File: config.mk
export PLATFORM = asap7
export DESIGN_NAME = button_cmd_input
export DESIGN_NICKNAME = d
export VERILOG_FILES = /design/src/rtl/button_cmd_input.sv
export SDC_FILE = /design/constraint.sdc
export NUM_CORES = 1
export LEC_CHECK = 0
export ABC_CLOCK_PERIOD_IN_PS = 230
export BUFFER_PORTS_ARGS = -buffer_cell BUFx2_ASAP7_75t_R
export CAP_MARGIN = 20
export CORE_MARGIN = 3
export CORE_UTILIZATION = 45
export CORNER = BC
export CTS_CLUSTER_SIZE = 28
export DETAILED_ROUTE_END_ITERATION = 16
export PLACE_DENSITY_LB_ADDON = 0.2
export SYNTH_ARGS = -nofsm -noshare
export SYNTH_HDL_FRONTEND = slang
export SYNTH_SLANG_ARGS = --single-unit
export TNS_END_PERCENT = 20
File: constraint.sdc
# times in ps, capacitances in fF
create_clock -name clk -period 230 [get_ports clk]
set_input_delay 11.5 -clock clk [delete_from_list [all_inputs] [get_ports clk]]
set_output_delay 11.5 -clock clk [all_outputs]
set_load 1 [all_outputs]
File: src/rtl/button_cmd_input.sv
// Push-button front end: synchronise and debounce four buttons, keep a 0-9 digit,
// and issue one-shot write/read commands over a valid/ready handshake.
module button_cmd_input #(
  parameter int DEBOUNCE_CYCLES = 1_000_000
) (
  input  logic       clk,
  input  logic       rst,
  input  logic       btn_up,
  input  logic       btn_down,
  input  logic       btn_center,
  input  logic       btn_right,
  input  logic       cmd_ready,
  output logic [3:0] digit,
  output logic       cmd_valid,
  output logic       cmd_write,
  output logic [3:0] cmd_digit
);

  localparam int              CW       = $clog2(DEBOUNCE_CYCLES + 1);
  localparam logic [CW-1:0]   CNT_LAST = CW'(DEBOUNCE_CYCLES - 1);

  typedef enum logic {IDLE, PEND} state_t;

  logic [3:0] btn_raw;
  logic [3:0] press;

  assign btn_raw = {btn_right, btn_center, btn_down, btn_up};

  generate
    for (genvar gi = 0; gi < 4; gi++) begin : g_btn
      logic          sync1_q;
      logic          sync2_q;
      logic          db_q;
      logic          db_dly_q;
      logic [CW-1:0] cnt_q;

      always_ff @(posedge clk or posedge rst) begin
        if (rst) begin
          sync1_q  <= 1'b0;
          sync2_q  <= 1'b0;
          db_q     <= 1'b0;
          db_dly_q <= 1'b0;
          cnt_q    <= '0;
        end else begin
          sync1_q  <= btn_raw[gi];
          sync2_q  <= sync1_q;
          db_dly_q <= db_q;
          if (sync2_q == db_q) begin
            cnt_q <= '0;
          end else if (cnt_q == CNT_LAST) begin
            db_q  <= ~db_q;
            cnt_q <= '0;
          end else begin
            cnt_q <= cnt_q + CW'(1);
          end
        end
      end

      // One-cycle pulse on an accepted press; releases are ignored.
      assign press[gi] = db_q & ~db_dly_q;
    end
  endgenerate

  state_t     state_q, state_d;
  logic [3:0] digit_q, digit_d;
  logic       cmd_write_q, cmd_write_d;
  logic [3:0] cmd_digit_q, cmd_digit_d;

  always_comb begin
    state_d     = state_q;
    digit_d     = digit_q;
    cmd_write_d = cmd_write_q;
    cmd_digit_d = cmd_digit_q;

    if (press[0] && !press[1]) begin
      digit_d = (digit_q == 4'd9) ? 4'd0 : digit_q + 4'd1;
    end else if (press[1] && !press[0]) begin
      digit_d = (digit_q == 4'd0) ? 4'd9 : digit_q - 4'd1;
    end

    // Commands capture the digit as it was before any same-cycle edit.
    case (state_q)
      IDLE: begin
        if (press[2]) begin
          state_d     = PEND;
          cmd_write_d = 1'b1;
          cmd_digit_d = digit_q;
        end else if (press[3]) begin
          state_d     = PEND;
          cmd_write_d = 1'b0;
          cmd_digit_d = digit_q;
        end
      end
      PEND: begin
        if (cmd_ready) begin
          state_d = IDLE;
        end
      end
      default: state_d = IDLE;
    endcase
  end

  always_ff @(posedge clk or posedge rst) begin
    if (rst) begin
      state_q     <= IDLE;
      digit_q     <= 4'd0;
      cmd_write_q <= 1'b0;
      cmd_digit_q <= 4'd0;
    end else begin
      state_q     <= state_d;
      digit_q     <= digit_d;
      cmd_write_q <= cmd_write_d;
      cmd_digit_q <= cmd_digit_d;
    end
  end

  assign digit     = digit_q;
  assign cmd_valid = (state_q == PEND);
  assign cmd_write = cmd_write_q;
  assign cmd_digit = cmd_digit_q;

endmodule

Word-level counts from Yosys, hierarchy flattened
Cells that the tools add are included.

cells by class
  $add $sub $neg = 6
  multiply operators = 0
  divide/modulo/power cells = 0
  magnitude comparators = 0
  eq/ne operators = 9
  shift-type cells = 0
  multiplexer cells = 20
  bitwise gates (word level) = 17
  reduce and logical (&&, ||, !) cells = 12

operator list
  cell                     count
  $mux W20                 8
  $add A20 B1 Y20 const B  4
  $eq A20 B20 Y1 const B   4
  $mux W4                  6
  $not A1 Y1               13
  $reduce_and A2 Y1        5
  $mux W1                  5
  $add A4 B1 Y4 const B    1
  $and A1 B1 Y1            4
  $eq A1 B1 Y1             4
  $eq A4 B4 Y1 const B     1
  $logic_not A4 Y1         1
  $reduce_bool A2 Y1       2
  $sub A4 B1 Y4 const B    1
  $logic_and A1 B1 Y1      2
  $logic_not A1 Y1         2
  $pmux W1 S2              1

storage, ports and cells
  register bits after elaboration = 106
  bits in latches = 0
  RAM bits = 0
  bits in read-only memories = 0
  input port bits = 7
  output and inout port bits = 10
  logic and storage cells = 88
  memories = 0

Longest topological paths before layout
Gate-level depths: netlist of the first run.

  depth after elaboration = 6
  depth in mapped cells = 7
  mapped depth without buffers = 5

Worst setup path after synthesis of the first run
Ideal clock, no wire load.

  kind = register -> register
  start = register g_btn[3].cnt_q[0]
  end = register g_btn[3].cnt_q[16]
  setup time = 14.7 ps
  data arrival time = 210.3 ps
  data required time = 215.3 ps
  path slack = 5.0 ps
  stages on the path, launching flop included = 8
  buffers on the path = 2
  period minus slack after synthesis = 225.0 ps
  path through = DFFASRHQNx1 -> OR5x1 -> BUFx6f -> OR4x1 -> BUFx6f -> OR3x1 -> XOR2x2 -> AND2x2

on the way
  cells in the longest elaborated chain, start to end = 3
  elaborated cells on any way between the ends = 4
  those cells by class = add/sub: 1; eq/ne: 1; mux: 2

ends and longest elaborated chain
  what                                               RTL line  RTL
  from (decl)                                        35        logic [CW-1:0] cnt_q;
  from (signal assigned)                             54        cnt_q <= cnt_q + CW'(1);
  $add A20 B1 Y20 or $eq A20 B20 Y1 (tied branches)  54, 50
  $mux W20 *                                         50        end else if (cnt_q == CNT_LAST) begin
  $mux W20 *                                         48        if (sync2_q == db_q) begin

Mark *: on every way between the ends. The rest lies on a longest branch, timed or not.
A chain may end at the register's enable or synchronous reset.

Final worst setup path of the first run
  start = register g_btn[2].cnt_q[3]
  end = register g_btn[2].cnt_q[14]

on the way
  cells in the longest elaborated chain, start to end = 3
  elaborated cells on any way between the ends = 4
  those cells by class = add/sub: 1; eq/ne: 1; mux: 2

ends and longest elaborated chain
  what                                               RTL line
  from (decl)                                        35
  from (signal assigned)                             54
  $add A20 B1 Y20 or $eq A20 B20 Y1 (tied branches)  54, 50
  $mux W20 *                                         50
  $mux W20 *                                         48

Marked as above.

==> results summary, run 1 <==
The register area came out at 40.2 um2. The share of the Yosys chip area taken by registers is 54.2%. After floorplanning, the core was divided into 46 placement rows. The number of global-route vias before repair came out at 4389. In the layout the commonest cells are DFFASRHQNx1_ASAP7_75t_R, TIEHIx1_ASAP7_75t_R, AND3x1_ASAP7_75t_R, NAND2x1_ASAP7_75t_R.

The per-cell via count in the routed design is 6.35. By area the synthesized netlist is led by DFFASRHQNx1_ASAP7_75t_R, AND3x1_ASAP7_75t_R, NAND2x1_ASAP7_75t_R. In this run the vertical extent of the chip is about 19 um. Summed over all layers, the global routing overflow is 0. The congestion estimate from routability-driven global placement came to 0.503. The number of max-slew violations in the final report is 0.

The worst setup path is launched from a flip-flop. The post-synthesis area per instance is around 0.16 um2. The standby leakage power came out at ~0.041 uW.

The number of H-tree branching levels came out at 3. The clock tree from TritonCTS is built. After layout, the worst path uses 96.9% of the clock period.

The power density over cell area came out at 10200 mW/mm2. The setup slack at placement is ~13 ps. The normalized max-slew margin came out at 64.0%. The signal on the critical path passes through OR5x1 -> OR2x2 -> OR5x1 -> AND2x2 -> OA211x2.

The via count came out at 4663. The port buffer count came out at 16. The signal arrival time at the worst endpoint is 268 ps. The number of antenna diodes in the final layout is 0. The tree is rooted in a BUFx4_ASAP7_75t_R.

The final-report setup violation count came out at 0. For the worst-skew pair, the clock arrives at the later sink with an insertion delay of 52 ps. The count of nets after finishing came out at roughly 640. The worst path meets setup with 7.23 ps of slack. The post-route setup TNS came out at 0 ps. The die width came out at 18.8 um. The setup clock skew after layout came out at 5.08 ps. The clock-pin slew on the worst setup and hold paths is about 25 ps. After synthesis, the netlist uses 30 different library cells.

Setup repair after global routing left no endpoint under its margin. The final hold slack came out at approximately 4.7 ps. The die area came out at 355 um2.

The cell count after synthesis came out at 476. The maximum frequency from static timing analysis came out at ~4500 MHz. The initial core utilization is 46.7%.

The maximum resistive drop on vdd came out at about 4 mV. The routed design has 1150 um of wire. The detailed-router iteration count before antenna repair is 4.

The area share of the leading cell type in the synthesized netlist is 54.2%. The slew of the pin with the lowest slew margin is 115 ps. The multi-input combinational cells in the finished layout cover a total of just over 30 um2. The layout cell share with drive strength beyond 1 is 25.2%. The I/O pin count came out at 17. The first-pass GRT wire length is just under 2000 um.

The critical path in this run is classified as reg -> reg. The final critical delay including setup and external delays is 223 ps. The critical path capture point type is a flip-flop.

The violation count after the first detailed-routing iteration came out at 96. The critical-path maximum fanout is 7. The number of buffers inserted during clock tree synthesis is 9. The core region is 159 um2. Summed over all nets, the half-perimeter wirelength after detailed placement is 841 um. Of all cell types, the one taking the most synthesized area is DFFASRHQNx1_ASAP7_75t_R. The total of max-cap violations came out at 0. The number of warnings reported in the yosys synthesis log came out at 1.

The clock net sink count is 106. The flow ran to the end, and the final reports show no timing, DRC or antenna violations. The number of hold-slack violations in the final timing report is 0. The cell area after synthesis came out at 74.2 um2. The dominant cell type by count on the critical path is OR5x1_ASAP7_75t_R. The number of cells upsized or downsized after cts is 0. The largest stage delay on the critical path came out at 50 ps. The final routed wire length divided by cell count came out at between 1.5 and 2 um.

The worst hold-check path type is in -> reg. The design draws 884 uW. The cell at the slowest stage of the critical path is DFFASRHQNx1_ASAP7_75t_R. The DRC violations left is 0. The antenna violation net count after detailed routing came out at 0. The overall global routing resource usage came out at 4.02%. At the worst endpoint, the required time is 276 ps.

From synthesis to final layout, the design area changed by 17.0%. Entering global routing, the biggest net connects 35 pins. The filler cell count in the final layout is 830. Counting along the longest clock path gives a buffer depth of 2. The synthesized flop and latch total came out at about 110.
## worst paths after layout
kind / end / startpoint / slack (ps) / cells after the start
max: g_btn[2].cnt_q[14]$_DFF_PP0_ / g_btn[2].cnt_q[3]$_DFF_PP0_ / 7 / 5
min: g_btn[2].sync1_q$_DFF_PP0_ / btn_center / 5 / 5
max reg2reg: g_btn[2].cnt_q[14]$_DFF_PP0_ / g_btn[2].cnt_q[3]$_DFF_PP0_ / 7 / 5
min reg2reg: g_btn[0].sync2_q$_DFF_PP0_ / g_btn[0].sync1_q$_DFF_PP0_ / 30 / 1
max in group asynchronous: digit[0]$_DFFE_PP0P_ / rst / 151 / 5
min in group asynchronous: g_btn[0].cnt_q[18]$_DFF_PP0_ / rst / 5 / 4
## routing by layer
metal	routed length, um	GRT usage, %
M6	0	0
M4	66	1.58
M5	17	0.807
M7	0	0
M3	585	8.09
M2	485	9.01
## cells by family (layout without fill, tap and decap cells)
| logic type | Yosys count | in the layout | share of synthesized area, % |
|---|---|---|---|
| simple gates | 246 | 246 | 30.0 |
| flops | 106 | 106 | 54.2 |
| buf+inv | 54 | 115 | 3.97 |
| compound gates | 47 | 47 | 6.98 |
| xor+xnor | 22 | 22 | 4.76 |
| other cells | 1 | 106 | 0.0590 |
## power breakdown
part,internal [uW],switching [uW],leakage (uW)
Clock,143,245,0.00135
Combinational,32.9,53.1,0.0284
Sequential,405,5.38,0.0108
Total,581,303,0.0405
## synthesized netlist by cell type (all sizes together)
cell type,n
AND2,26
AND3,61
AND4,4
AND5,2
AO21,8
AO221,1
AO32,1
AOI21,2
AOI22,1
BUF,15
DFFASRHQN,106
INV,39
NAND2,59
NOR2,7
OA21,11
OA211,4
OAI21,18
OAI22,1
OR2,18
OR3,41
OR4,22
OR5,6
TIEHI,1
XNOR2,4
XOR2,18
## final cells by class
type / instances / share of cell area (%)
Clock buffer: 10 / 1.33
Tap cell: 92 / 3.09
Clock inverter: 6 / 0.655
Sequential cell: 106 / 46.3
Tie cell: 106 / 5.34
Inverter: 39 / 1.98
Timing Repair Buffer: 60 / 5.61
Multi-Input combinational cell: 315 / 35.7
## timing repair
item	CTS	global route
setup endpoints to repair	0	0
hold buffers	22	0
hold endpoints to repair	36	0
setup buffers	0	0
## registers in the layout, indices dropped and copies added, names as in the netlist
name / count
cmd_valid: 1
cmd_digit: 4
digit: 4
g_btn.cnt_q: 80
cmd_write: 1
g_btn.sync2_q: 4
g_btn.sync1_q: 4
g_btn.db_q: 4
g_btn.db_dly_q: 4
## critical path: cells and delay by family (launching register included)
kind,cells,cell delay (ps)
AO/OA/AOI/OAI,1,30
AND/OR/NAND/NOR,4,136
flip-flops,1,50
## stage by stage
step                cells  instance area (um2)  utilization [%]
finish                734                 86.8             54.6
global route          734                 86.8             54.6
CTS                   734                 86.8             54.6
detailed placement    696                 83.5             52.5
global placement      696                 83.5             52.5
floorplan             581                 78.7                -
(Power assumes the default switching activity.)
==> inputs of run 2 (changes only) <==
Settings changed: CORE_UTILIZATION 45 to 31.
==> run 2 against run 1 <==
Die area rose by 30%. Critical path type unchanged. Count of clock-buffer cells in the layout rose by 2. Non-clock buffer count rose by 1. Sequential cell count did not move. Maximum frequency rose by 2.9%. Largest cell class unchanged. Critical path depth did not move. Routed wire length rose by 7.9%. Combinational power fell by 2%. Via count rose by 0.66%. Global-route usage fell by 0.72 points. Register-to-register slack improved by 6 ps. Clock power rose by 7.2%.
==> results summary, run 2 (synthesis results as in run 1) <==
The maximum number of pins on one net before global-route repair is 38 (+8.6%). The total routed wirelength is 1250 um (+7.9%). The power density over cell area came out at 10400 mW/mm2 (+1.9%).

The number of hold-slack violations in the final timing report was 0 (unchanged). The signal arrival time at the worst endpoint is 257 ps (-11 ps). TritonCTS built the clock tree. The final-report setup violation count came out at 0 (unchanged). The number of global-route vias before repair came out at 4435 (+1.0%). The I/O pin count came to 17 (unchanged). The half-perimeter wire length of the detailed placement result came out at 882 um (+4.8%). The count of nets after finishing came out at 645 (+0.16%). The final critical delay including setup and external delays is 217 ps (-6.23 ps). The filler cell count in the final layout is 1162 (+40%). The source-to-sink clock delay at the later pin of the worst-skew pair was 52 ps (about the same). The area overhead of the layout relative to synthesis is 18.4%. The port buffer count came out at 16 (unchanged). The diode insertion count for antenna repair is 0 (unchanged). The run finished with clean final reports. The largest individual stage delay along the critical path comes from the cell DFFASRHQNx1_ASAP7_75t_R. The M2 wire length is 528 um (+8.9%). The data required time of the worst path is 271 ps (-5 ps). The worst setup path is launched from a flip-flop. The maximum resistive drop on vdd came out at 4.36 mV (+12%).

The path class of the tightest hold or removal check is in -> async. The slew of the pin with the lowest slew margin was 122 ps (+6.97 ps). STA classifies the critical path endpoint as a flip-flop. The critical-path maximum fanout is 9 (+2). The violation count after the first detailed-routing iteration was 98 (+2.1%). The first-pass GRT wire length came out at 2070 um (+4.6%). The die width is 21.5 um (+14%). The normalized max-slew margin is 61.8% (-2.2 points). The number of cells upsized or downsized after cts is 0 (unchanged). The signal on the critical path passes through OR5x1 -> OR4x1 -> OR3x1 -> XOR2x2 -> AND2x2. The post-CTS setup repair buffer count came out at 0 (unchanged). The register area is 40.2 um2 (unchanged). The height of the chip is 21.5 um (+14%). The final total power is 911 uW (+3.0%). The final routed wire length divided by cell count came out at 1.65 um (+4.9%).

The library cells used most frequently in the layout, excluding fill and tap cells, are DFFASRHQNx1_ASAP7_75t_R, TIEHIx1_ASAP7_75t_R, AND3x1_ASAP7_75t_R, NAND2x1_ASAP7_75t_R. The post-route setup TNS came out at 0 ps (unchanged). The number of cells in the finished layout apart from fillers came to 755 (+2.9%). The initial core utilization is 31.9% (-15 points). The flip-flop count of the largest register, all copies and words added is 80 (unchanged). The overall global routing resource usage is 3.31% (-0.72 points).

The maximum frequency from static timing analysis is 4620 MHz (+2.9%). The number of core rows is 56 (+22%). The number of H-tree branching levels came out at 3 (unchanged). The final weighted congestion in routability-driven placement is 0.521 (+3.7%). The multi-input gate area in the final layout is 31.0 um2 (unchanged). The final period utilization came out at 94.1% (-2.7 points).

The clock-pin slew on the worst setup and hold paths came out at 23 ps (-2 ps). The die area came to 461 um2 (+30%). The routed length on M3 is 633 um (+8.2%). The number of buffers on the longest clock path is 2 (unchanged). The count of hold buffers inserted by post-cts repair came out at 22 (unchanged). The standby leakage power came out at 0.0409 uW (+0.89%). The antenna violation net count after detailed routing is 0 (unchanged). The DRC violations left is 0 (unchanged). The instance count after placement with tap cells included came to 717 (+3.0%). The wire length on M4 came out at 59 um (-11%). The layout cell share with drive strength beyond 1 came out at 25.3% (+0.12 points). The setup clock skew after layout came out at 4.61 ps (-0.476 ps). The detailed-router iteration count before antenna repair came out at 2 (-2).

The number of buffers inserted during clock tree synthesis is 9 (unchanged). The total of max-cap violations is 0 (unchanged). The worst setup path is of the reg -> reg kind. The cell sitting at the root of the clock tree is a BUFx4_ASAP7_75t_R.

The clock net sink count is 106 (unchanged). Setup repair after global routing left no endpoint under its margin. The largest stage delay on the critical path is 49 ps (about the same). The number of max-slew violations in the final report was 0 (unchanged).

The via count came to 4694 (+0.66%). The per-cell via count in the routed design is 6.22 (-2.1%). The area of the core region came out at 233 um2 (+46%). More flip-flops sit in one register than any other, and that register is g_btn.cnt_q. The global route total overflow came out at 0 (unchanged).
## run 2: worst paths after layout
check | endpoint | slack (ps) | cells after the start | from
max | g_btn[3].cnt_q[16]$_DFF_PP0_ | 13 | 5 | g_btn[3].cnt_q[3]$_DFF_PP0_
min reg2reg | g_btn[0].sync2_q$_DFF_PP0_ | 29 | 1 | g_btn[0].sync1_q$_DFF_PP0_
max in group asynchronous | g_btn[2].cnt_q[5]$_DFF_PP0_ | 157 | 5 | rst
min in group clk | g_btn[3].sync1_q$_DFF_PP0_ | 5 | 5 | btn_right
max reg2reg | g_btn[3].cnt_q[16]$_DFF_PP0_ | 13 | 5 | g_btn[3].cnt_q[3]$_DFF_PP0_
min | g_btn[0].sync1_q$_DFF_PP0_ | 5 | 4 | rst
## run 2: final cells by class
type                            count  share of cell area (%)
Clock buffer                       12                    1.71
Clock inverter                      4                   0.681
Inverter                           39                    1.96
Multi-Input combinational cell    315                    35.3
Sequential cell                   106                    45.8
Tap cell                          112                    3.72
Tie cell                          106                    5.28
Timing Repair Buffer               61                    5.58
## run 2: report_power, final
part / switching, uW / internal [uW]
clock: 240 / 176
combinational: 52.9 / 31.7
sequential: 5.61 / 405
total: 298 / 613
## run 2: critical path: cells and delay by family (launching register included)
family | cells | cell delay [ps]
and+or+nand+nor | 4 | 130
xor gates and xnor gates | 1 | 27
DFF | 1 | 49
## run 2: metrics by stage
step / area, um2 / setup WS [ps] / hold WS, ps / utilization, %
after floorplan: 78.7 / 5.00 / 1.53 / -
after global placement: 84.1 / 16.1 / 12.8 / 36.1
after detailed placement: 84.1 / 15.1 / 12.7 / 36.1
after CTS: 87.8 / 13.5 / 2.33 / 37.7
after global routing: 87.8 / 7.70 / 1.67 / 37.7
final: 87.8 / 13.5 / 4.67 / 37.7
## run 2: layer usage
layer | vias to the layer above | GRT usage, % | part of all wire [%]
M4 | 12 | 1.04 | 4.7
M3 | 134 | 6.90 | 51
M7 | - | 0 | 0
M5 | 0 | 0.775 | 1.9
M1 | 1829 | - | -
M6 | 0 | 0 | 0
M2 | 2719 | 7.29 | 42
==> inputs of run 3 (changes only) <==
Settings changed: ABC_AREA from default to 1.
==> run 3 against run 2 <==
Clock skew shrank 0.40 ps. Register-to-register slack gained 31 ps. Utilization shrank 1.7 points. Sequential cell count is the same. Sequential share of layout area shrank 8.1 points. Final area grew 21%. Non-clock buffer count shrank 14. Synthesized area grew 27%. Critical path type unchanged. Largest power group is now registers.
==> results summary, run 3 <==
The origin of the worst min-delay path is btn_down. The critical path capture point type is a flip-flop. The die area is 548 um2 (+19%). The number of hold-slack violations in the final timing report is 0 (unchanged).

The number of unique standard cell types used by synthesis is 28 (-6.7%). The instance count after placement with tap cells included is 917 (+28%). In this run the critical register-to-register path is launched from g_btn[3].cnt_q[0]$_DFF_PP0_. Among all cell types in the netlist, the one instantiated most often is INVx1_ASAP7_75t_R. The diode insertion count for antenna repair is 0 (unchanged).

The final total power came to 856 uW (-6.0%). The area of the core region is 296 um2 (+27%). The first-pass GRT wire length came out at 2610 um (+26%). The cell area after synthesis is 94.0 um2 (+27%). The clock-pin slew on the worst setup and hold paths is 24 ps (+2 ps). The post-synthesis area per instance is 0.140 um2 (-10%). The DRC violations left came out at 0 (unchanged).

The layout cell share with drive strength beyond 1 came out at 18.5% (-6.9 points). The final weighted congestion in routability-driven placement came out at 0.528 (+1.4%). The die width came to 23.4 um (+9.1%). The setup clock skew after layout was 4.21 ps (-0.403 ps). The M2 wire length is 699 um (+32%). The final-report setup violation count is 0 (unchanged). The source-to-sink clock delay at the later pin of the worst-skew pair came out at 51 ps (about the same). The number of max-slew violations in the final report is 0 (unchanged). The half-perimeter wire length of the detailed placement result was 1170 um (+33%). In the synthesized netlist, the cells that appear most often are INVx1_ASAP7_75t_R, DFFASRHQNx1_ASAP7_75t_R, NOR2x1_ASAP7_75t_R. The normalized max-slew margin came out at 69.8% (+8.0 points). The detailed-router iteration count before antenna repair is 4 (+2). The routed length on M3 is 763 um (+21%).

The final worst-path setup slack came to 44.6 ps (+31.1 ps). The signal arrival time at the worst endpoint is 221 ps (-36 ps). The data required time of the worst path came to 266 ps (-5 ps). The cell at the slowest stage of the critical path is DFFASRHQNx1_ASAP7_75t_R. The worst setup slack for register-to-register paths came out at 45 ps (+31 ps). The proportion of register bits with asynchronous set or reset after synthesis is 100% (unchanged). The number of core rows is 63 (+13%).

The number of cells in the finished layout apart from fillers came out at 955 (+26%). The number of H-tree branching levels is 3 (unchanged). The I/O pin count came to 17 (unchanged). The port buffer count came out at 16 (unchanged). The path type of the worst setup path is reg -> reg. The number of warnings reported in the yosys synthesis log is 1 (unchanged).

The wire length on M4 is 60 um (+1.7%). The antenna violation net count after detailed routing is 0 (unchanged). The flow ran to the end, and the final reports show no timing, DRC or antenna violations.

The final period utilization is 80.6% (-14 points). The critical-path maximum fanout is 7 (-2). The maximum resistive drop on vdd is 2.61 mV (-40%). The total routed wirelength was 1560 um (+25%). The synthesized flop and latch total is 106 (unchanged).

The setup slack at placement came to 47.4 ps (+32.3 ps). The per-cell via count in the routed design came out at 5.97 (-3.9%). The number of global-route vias before repair came out at 5377 (+21%). The area of all placed cells without fillers is 107 um2 (+21%). For hold timing, the worst endpoint is g_btn[1].sync1_q$_DFF_PP0_. The post-CTS setup repair buffer count is 0 (unchanged). The initial core utilization came to 31.8% (-0.072 points).

The maximum number of pins on one net before global-route repair came out at 39 (+2.6%). The filler cell count in the final layout is 1526 (+31%). The standby leakage power is 0.0468 uW (+14%).

The total of max-cap violations is 0 (unchanged). The violation count after the first detailed-routing iteration is 74 (-24%). The maximum frequency from static timing analysis was 5390 MHz (+17%).

The cell taking the most area after synthesis is DFFASRHQNx1_ASAP7_75t_R. By area the synthesized netlist is led by DFFASRHQNx1_ASAP7_75t_R, NOR2x1_ASAP7_75t_R, NAND2x1_ASAP7_75t_R. The number of buffers inserted during clock tree synthesis is 9 (unchanged). The post-route setup TNS is 0 ps (unchanged). The global route total overflow was 0 (unchanged).

The cell sitting at the root of the clock tree is a BUFx4_ASAP7_75t_R. The power density over cell area is 8040 mW/mm2 (-23%). The area share of the leading cell type in the synthesized netlist is 42.7% (-11 points). The critical path goes through NOR2x2 -> NAND2x2 -> NOR2x2 -> NAND2x2 -> OAI21x1 -> AOI21x1. The largest stage delay on the critical path is 54 ps (+5 ps). The height of the chip came to 23.4 um (+9.1%). The main flop type after synthesis is DFFASRHQNx1_ASAP7_75t_R. The area overhead of the layout relative to synthesis came out at 13.3%.

The slew of the pin with the lowest slew margin is 96.6 ps (-25.7 ps). In this run the worst hold path is classified as in -> reg. The via count is 5704 (+22%). In this run the critical register-to-register path is captured at g_btn[3].cnt_q[19]$_DFF_PP0_. The clock tree from TritonCTS is built. The worst setup path is launched from a flip-flop. The count of nets after finishing came out at 832 (+29%). Leaving out fill and tap cells, the most frequent cells in the layout are INVx1_ASAP7_75t_R, DFFASRHQNx1_ASAP7_75t_R, TIEHIx1_ASAP7_75t_R, NOR2x1_ASAP7_75t_R, NAND2x1_ASAP7_75t_R. Counting instances, the worst hold path has a depth of 5. Setup repair after global routing left no endpoint under its margin. The final routed wire length divided by cell count is 1.63 um (-1.1%). The length in cells of the worst reg-to-reg path is 6 (+1). The flip-flop count of the largest register, all copies and words added came out at 80 (unchanged). The final critical delay including setup and external delays came to 185 ps (-31.1 ps). Ranked by flip-flop count, first place goes to g_btn.cnt_q. The overall global routing resource usage is 3.53% (+0.22 points). The instance area after placement came out at 103 um2 (+23%).

The sequential share of the synthesized area came out at 42.7% (-11 points). The cell count after synthesis is 672 (+41%). The number of buffers on the longest clock path came out at 2 (unchanged). The clock net sink count was 106 (unchanged).

The library cell used most frequently in the layout, excluding fill and tap cells, is INVx1_ASAP7_75t_R.
## run 3: metrics by stage
| stage | hold slack (ps) | util, % |
|---|---|---|
| finish | 3.77 | 36.0 |
| floorplan | 1.53 | - |
| global route | 0.134 | 36.0 |
| detailed placement | 12.7 | 34.9 |
| CTS | 0.905 | 36.0 |
| global placement | 12.6 | 34.9 |
## run 3: per-layer routing
| layer | GRT usage, % | vias up | part of all wire [%] |
|---|---|---|---|
| M1 | - | 2294 | - |
| M5 | 0.973 | 0 | 2.1 |
| M6 | 0 | 0 | 0 |
| M7 | 0 | - | 0 |
| M3 | 7.02 | 99 | 49 |
| M2 | 8.24 | 3291 | 45 |
| M4 | 0.856 | 20 | 3.9 |
## run 3: area by class of cell
cell class	count	area (um2)	share of cell area, %
Multi-Input combinational cell	440	47.9	45.0
Sequential cell	106	40.2	37.7
Inverter	115	5.09	4.78
Tie cell	106	4.64	4.35
Tap cell	126	3.67	3.45
Timing Repair Buffer	47	3.54	3.33
Clock buffer	11	1.17	1.09
Clock inverter	4	0.335	0.315
## run 3: worst max path at each step
| stage | start | end | slack (ps) | depth (start not counted) |
|---|---|---|---|---|
| finish | g_btn[3].cnt_q[0]$_DFF_PP0_ | g_btn[3].cnt_q[19]$_DFF_PP0_ | 45 | 6 |
| detailed placement | g_btn[3].cnt_q[0]$_DFF_PP0_ | g_btn[3].cnt_q[19]$_DFF_PP0_ | 47 | 6 |
| global route | g_btn[3].cnt_q[0]$_DFF_PP0_ | g_btn[3].cnt_q[17]$_DFF_PP0_ | 37 | 6 |
| global placement | g_btn[3].cnt_q[0]$_DFF_PP0_ | g_btn[3].cnt_q[17]$_DFF_PP0_ | 47 | 6 |
| CTS | g_btn[3].cnt_q[0]$_DFF_PP0_ | g_btn[3].cnt_q[19]$_DFF_PP0_ | 44 | 6 |
| floorplan | rst | cmd_digit[0]$_DFFE_PP0P_ | 23 | 1 |
## run 3: worst max-delay path: cells and delay by family, from the launching register on
family             cells  cell delay [ps]
and+or+nand+nor        4               69
AOI/OAI and AO/OA      2               45
DFF                    1               54
## run 3: report_power, final
| part | switching (uW) | total [uW] | leakage, uW | internal (uW) |
|---|---|---|---|---|
| sequential | 9.03 | 412 | 0.0108 | 403 |
| combinational | 56.2 | 81.4 | 0.0349 | 25.2 |
| clock | 232 | 363 | 0.00113 | 130 |
| total | 297 | 856 | 0.0468 | 559 |
## run 3: logic make-up (layout without fill, tap and decap cells)
family	count (synthesis)	count (layout)	synth area share, %
buffers and inverters	125	177	6.29
flip-flops	106	106	42.7
XOR/XNOR	11	11	1.89
AO/OA/AOI/OAI	103	103	12.3
AND/OR/NAND/NOR	326	326	36.7
other	1	106	0.0465
## run 3: repair_timing
| item | CTS | global route |
|---|---|---|
| setup endpoints to repair | 0 | 0 |
| gates resized for setup | 0 | 0 |
| hold endpoints to repair | 18 | 0 |
| hold buffers | 23 | 0 |
